===== src/rtl/bus_txn_sequencer.sv =====
// Common-bus transaction sequencer: latches granted request, broadcasts snoop, orders WB before memory read.
// Latency: grant -> txn_done in 4 cycles best case (ADDR, SNOOP, MEM with same-cycle ack, DONE).
// Backpressure: stalls in SNOOP on missing snoop_done and in WB/MEM until mem_ack; BUS_SNOOP_TMO_EN bounds SNOOP.
module bus_txn_sequencer #(
    parameter int ADDR_W    = 32,
    parameter int SNOOP_TMO = 16
) (
    input  logic                clk,
    input  logic                rst,
    input  logic [3:0]          Com_Bus_Gnt_proc,
    input  logic [7:0]          proc_op,
    input  logic [4*ADDR_W-1:0] proc_addr,
    input  logic [3:0]          snoop_done,
    input  logic [3:0]          snoop_hit,
    input  logic [3:0]          snoop_dirty,
    input  logic                mem_ack,
    output logic                bus_valid,
    output logic [1:0]          bus_op,
    output logic [ADDR_W-1:0]   bus_addr,
    output logic [1:0]          bus_src,
    output logic [3:0]          snoop_req,
    output logic                mem_wb_req,
    output logic [1:0]          wb_src,
    output logic                mem_rd_req,
    output logic [3:0]          txn_done,
    output logic                shared_out,
    output logic                busy,
    output logic                snoop_err
);

    typedef enum logic [2:0] {S_IDLE, S_ADDR, S_SNOOP, S_WB, S_MEM, S_DONE, S_REL} state_t;

    localparam logic [1:0] OP_UPGR = 2'b11;

    state_t              state, state_nxt;
    logic [1:0]          op_q, src_q, wb_src_q;
    logic [ADDR_W-1:0]   addr_q;
    logic [3:0]          done_mask, hit_mask, dirty_mask;
    logic [3:0]          expected, capture, new_done, new_hit, new_dirty;
    logic [1:0]          gnt_src, gnt_op, dirty_src;
    logic [ADDR_W-1:0]   gnt_addr;
    logic                snoop_complete, tmo_hit;

    // Caches other than the requester; responses from the requester itself are never sampled.
    assign expected       = 4'hF & ~(4'b0001 << src_q);
    assign capture        = snoop_done & expected;
    assign new_done       = done_mask | capture;
    assign new_hit        = hit_mask | (snoop_hit & capture);
    assign new_dirty      = dirty_mask | (snoop_dirty & capture);
    assign snoop_complete = (new_done == expected);

    always_comb begin
        gnt_src = 2'd0;
        for (int i = 3; i >= 0; i--) begin
            if (Com_Bus_Gnt_proc[i]) gnt_src = 2'(i);
        end
    end

    always_comb begin
        dirty_src = 2'd0;
        for (int i = 3; i >= 0; i--) begin
            if (new_dirty[i]) dirty_src = 2'(i);
        end
    end

    assign gnt_op   = proc_op[{gnt_src, 1'b0} +: 2];
    assign gnt_addr = proc_addr[32'(gnt_src) * ADDR_W +: ADDR_W];

`ifdef BUS_SNOOP_TMO_EN
    localparam int CNT_W = $clog2(SNOOP_TMO + 1);
    logic [CNT_W-1:0] tmo_cnt;

    always_ff @(posedge clk or posedge rst) begin
        if (rst) begin
            tmo_cnt <= '0;
        end else if (state == S_ADDR) begin
            tmo_cnt <= '0;
        end else if (state == S_SNOOP) begin
            tmo_cnt <= tmo_cnt + 1'b1;
        end
    end

    assign tmo_hit   = (state == S_SNOOP) && !snoop_complete && (tmo_cnt == CNT_W'(SNOOP_TMO - 1));
    assign snoop_err = tmo_hit;
`else
    logic unused_tmo_cfg;
    assign unused_tmo_cfg = (SNOOP_TMO > 0);
    assign tmo_hit        = 1'b0;
    assign snoop_err      = 1'b0;
`endif

    always_comb begin
        state_nxt = state;
        case (state)
            S_IDLE:  if (|Com_Bus_Gnt_proc) state_nxt = S_ADDR;
            S_ADDR:  state_nxt = S_SNOOP;
            S_SNOOP: begin
                if (snoop_complete || tmo_hit) begin
                    if (op_q == OP_UPGR)  state_nxt = S_DONE;
                    else if (|new_dirty)  state_nxt = S_WB;
                    else                  state_nxt = S_MEM;
                end
            end
            S_WB:    if (mem_ack) state_nxt = S_MEM;
            S_MEM:   if (mem_ack) state_nxt = S_DONE;
            S_DONE:  state_nxt = S_REL;
            // Wait for the requester to release so a held grant cannot relaunch.
            S_REL:   if (!Com_Bus_Gnt_proc[src_q]) state_nxt = S_IDLE;
            default: state_nxt = S_IDLE;
        endcase
    end

    always_ff @(posedge clk or posedge rst) begin
        if (rst) begin
            state      <= S_IDLE;
            op_q       <= '0;
            src_q      <= '0;
            addr_q     <= '0;
            wb_src_q   <= '0;
            done_mask  <= '0;
            hit_mask   <= '0;
            dirty_mask <= '0;
        end else begin
            state <= state_nxt;
            if (state == S_IDLE && |Com_Bus_Gnt_proc) begin
                src_q  <= gnt_src;
                op_q   <= (gnt_op == 2'b00) ? 2'b01 : gnt_op;
                addr_q <= gnt_addr;
            end
            if (state == S_ADDR) begin
                done_mask  <= '0;
                hit_mask   <= '0;
                dirty_mask <= '0;
            end
            if (state == S_SNOOP) begin
                done_mask  <= new_done;
                hit_mask   <= new_hit;
                dirty_mask <= new_dirty;
                if (state_nxt == S_WB) wb_src_q <= dirty_src;
            end
        end
    end

    assign bus_valid  = (state == S_ADDR);
    assign bus_op     = op_q;
    assign bus_addr   = addr_q;
    assign bus_src    = src_q;
    assign snoop_req  = (state == S_ADDR) ? expected : 4'b0000;
    assign mem_wb_req = (state == S_WB);
    assign wb_src     = wb_src_q;
    assign mem_rd_req = (state == S_MEM);
    assign txn_done   = (state == S_DONE) ? (4'b0001 << src_q) : 4'b0000;
    assign shared_out = (state == S_DONE) && (|hit_mask);
    assign busy       = (state != S_IDLE);

endmodule


===== config.mk =====
export PLATFORM = ihp-sg13g2
export DESIGN_NAME = bus_txn_sequencer
export DESIGN_NICKNAME = d
export VERILOG_FILES = /design/src/rtl/bus_txn_sequencer.sv
export SDC_FILE = /design/constraint.sdc
export NUM_CORES = 1
export LEC_CHECK = 0
export BUFFER_PORTS_ARGS = -buffer_cell sg13g2_buf_2
export CORE_ASPECT_RATIO = 1.5
export CORE_MARGIN = 35
export CORE_UTILIZATION = 50
export DETAILED_ROUTE_END_ITERATION = 8
export PLACE_DENSITY = 0.94
export SLEW_MARGIN = 10
export SYNTH_ARGS = -nofsm -noshare
export SYNTH_HDL_FRONTEND = slang
export SYNTH_SLANG_ARGS = --single-unit
export TNS_END_PERCENT = 1

===== constraint.sdc =====
create_clock -name clk -period 2 [get_ports clk]
set_clock_uncertainty 0.05 [all_clocks]
set_input_delay 0.1 -clock clk [delete_from_list [all_inputs] [get_ports clk]]
set_output_delay 0.1 -clock clk [all_outputs]
set_load 0.02 [all_outputs]

==> key figures <==
Critical path
  • Reg-to-reg startpoint: bus_src[0]$_DFFE_PP0P_
  • Cell family with most CP delay: simple AND/OR/NAND/NOR gates
  • CP Class: flop to flop
  • Buffers and inverters on the worst path: 1
  • Crit path DAT: 1.57 ns
  • Worst-path fanout max: 8
  • Req. time, crit path: 2.06 ns
  • Cells along the critical path: buf_1 -> nor2b_1 -> a22oi_1 -> a221oi_1 -> nand4_1 -> mux2_1
  • CP peak stage delay: 0.24 ns
  • CP endpoint kind: flop
  • Critical path launch point type: flop
  • Slowest stage cell, crit path: dfrbpq_1
  • CP Launch Point: bus_src[0]$_DFFE_PP0P_

Route
  • Post-Route WL: 20.0 mm
  • DRC: 0
  • Drt first pass iters: 4
  • Vias: 3,047
  • Final ANT Viol Nets: 0
  • Wire per inst: 40.0 µm
  • DRT iter0 DRCs: 187
  • Vias/cell: 6.09

Clocking
  • CTS max path bufs: 2
  • Clk slew on worst S/H paths: 0.05 ns
  • CTS tree: built
  • Postcts setup bufs: 0
  • CTS H-tree depth: 3
  • Worst-Skew Late Latency: 0.23 ns
  • Cts bufs inserted: 9
  • Root buf cell: buf_4
  • Clk sinks: 53

Cells and area
  • Most frequent cells in the layout: buf_2 (213), dfrbpq_1 (53), mux2_1 (35)
  • Area Overhead vs Synth: 36.1%
  • FF+latch area: 0.00260 mm²
  • Most common cell after layout, fill and taps aside: buf_2
  • Area occupied by multi-input gates: 0.00295 mm²
  • N_diodes: 0
  • Filler Cells Inserted: 461
  • Final cell count without fillers: 500
  • Core Util, Final: 70.5%
  • Nets: 654
  • Fraction of layout cells with a size suffix above 1: 46.2%

Power
  • Worst ir drop on vdd: 8.44 mV
  • Power, Total: 0.00471 W
  • LEAKAGE: 284 nW
  • Power per cell area: 589 mW/mm²

Place
  • Final Wtd Congestion: 0.628
  • Pre-CTS setup slack: 0.532 ns
  • HPWL after DPL: 17.7 mm
  • IO buf count: 205
  • Cells after DPL: 484

Die
  • # IOs: 207
  • Die H: 203 µm
  • Placeable Area: 0.0114 mm²
  • Initial core utilization: 51.8%
  • Tap Count: 0
  • Std-Cell Rows: 34
  • Area of the die: 0.0321 mm²
  • DIE WIDTH: 159 µm

Synth
  • Avg Cell Area, Syn: 22.2 µm²
  • Sequential element share of the synthesized area: 44.2%
  • Syn_nets: 420
  • Main synth FF type: dfrbpq_1
  • Yosys cell types: 31
  • Post-Syn Area: 0.00588 mm²
  • Gate Count Post-Synth: 265
  • FF+latch count, synth: 53
  • Synth warnings: 1

Worst hold path
  • Min-delay src: snoop_done[3]
  • Hold Crit Class: input port to flop

Global routing
  • GRT Total Usage: 7.98%
  • Gr ovfl total: 0
  • Vias in the first global route: 3,114
  • Antenna violations before repair: 0
  • First-pass GRT wire length: 27.1 mm
  • Largest net degree at the start of global routing: 9

STA
  • Max-slew violations: 0
  • Tmin final: 1.50 ns
  • Final worst slack: 0.496 ns
  • Final period utilization: 75.2%
  • Fmax achieved: 665 MHz
  • Pins over their fanout limit: 0
  • RSZ-0062 raised after global routing: no
  • # setup viols final: 0
  • Relative slew slack: 85.3%
  • Worst Tran Pin Value: 0.369 ns
  • Setup TNS: 0 ns
  • Final hold vios: 0

Outcome
  • Status: finished clean

Run
  • Maxcap violations: 0
==> metrics by stage <==
stage | cell area, µm² | hold WS [ns]
finish | 8000 | 0.0471
global route | 8000 | 0.0267
CTS | 8000 | 0.0223
detailed placement | 7790 | 0.232
global placement | 7790 | 0.227
floorplan | 5880 | 0.160
==> worst register-to-register path, stage by stage, from the launching register on <==
cell,delay [ns]
dfrbpq_1,0.24
buf_1,0.18
nor2b_1,0.16
a22oi_1,0.11
a221oi_1,0.21
nand4_1,0.24
mux2_1,0.19
==> registers in the layout (all words and copies together), names as in the netlist <==
name	flops
dirty_mask	4
bus_op	2
hit_mask	4
state	3
wb_src	2
bus_addr	32
bus_src	2
done_mask	4
==> final cells by class <==
class | instances | area share, %
tie cells | 1 | 0.0907
multi-input cells | 178 | 36.8
inverters | 16 | 1.09
clock inverters | 3 | 0.204
flip-flops and latches | 53 | 32.5
clock buffers | 9 | 1.63
repair buffers | 240 | 27.7
==> final timing paths <==
| check | endpoint | slack [ns] | cells after the start |
|---|---|---|---|
| min in group asynchronous | wb_src[1]$_DFFE_PP0P_ | 0.13 | 2 |
| setup / recovery | wb_src[1]$_DFFE_PP0P_ | 0.50 | 6 |
| setup reg to reg | wb_src[1]$_DFFE_PP0P_ | 0.50 | 6 |
| hold / removal | done_mask[3]$_DFFE_PP0P_ | 0.05 | 3 |
| hold reg to reg | hit_mask[2]$_DFFE_PP0P_ | 0.25 | 2 |
| max in group asynchronous | bus_addr[24]$_DFFE_PP0P_ | 1.22 | 5 |
==> what timing repair did <==
action	in CTS	in global routing
hold endpoints to repair	4	0
hold buffers	4	0
gates resized for setup	0	0
setup endpoints to repair	0	0
==> metal layers <==
metal   part of all wire (%)  vias up  wire, µm  track usage (%)
Metal4                   3.0        2       609            0.257
Metal2                    49     1429      9750             18.6
Metal3                    48       90      9620             13.6
Metal5                 0.010        -         2                0
Metal1                     -     1526         -                -
==> power by group <==
group	internal, W	switching (W)	total, W
logic	0.00101	0.00100	0.00201
clock network	0.000170	0.000213	0.000383
registers	0.00212	0.000200	0.00232
==> cells by family after synthesis <==
group | synth area share (%)
mux | 33.2
compound gates | 6.48
buf+inv | 5.53
simple gates | 10.5
flops | 44.2
other cells | 0.124
==> synthesized netlist by cell type, types with 3 or more instances <==
library cell	count	area (µm²)
dfrbpq_1	53	2600
mux2_1	35	635
mux4_1	34	1300
nor2_1	19	138
inv_1	16	87.1
o21ai_1	14	127
a21oi_1	13	118
nand2_1	10	72.6
and2_1	9	81.6
nand2b_1	8	72.6
buf_1	6	43.5
nor2b_1	6	54.4
a22oi_1	5	54.2
buf_2	5	45.4
buf_4	4	58.1
a21o_1	3	38.1
a221oi_1	3	43.5
nand3_1	3	27.2
nand4_1	3	32.7
or2_2	3	32.7
No activity file was read; power rests on OpenSTA's default activity.
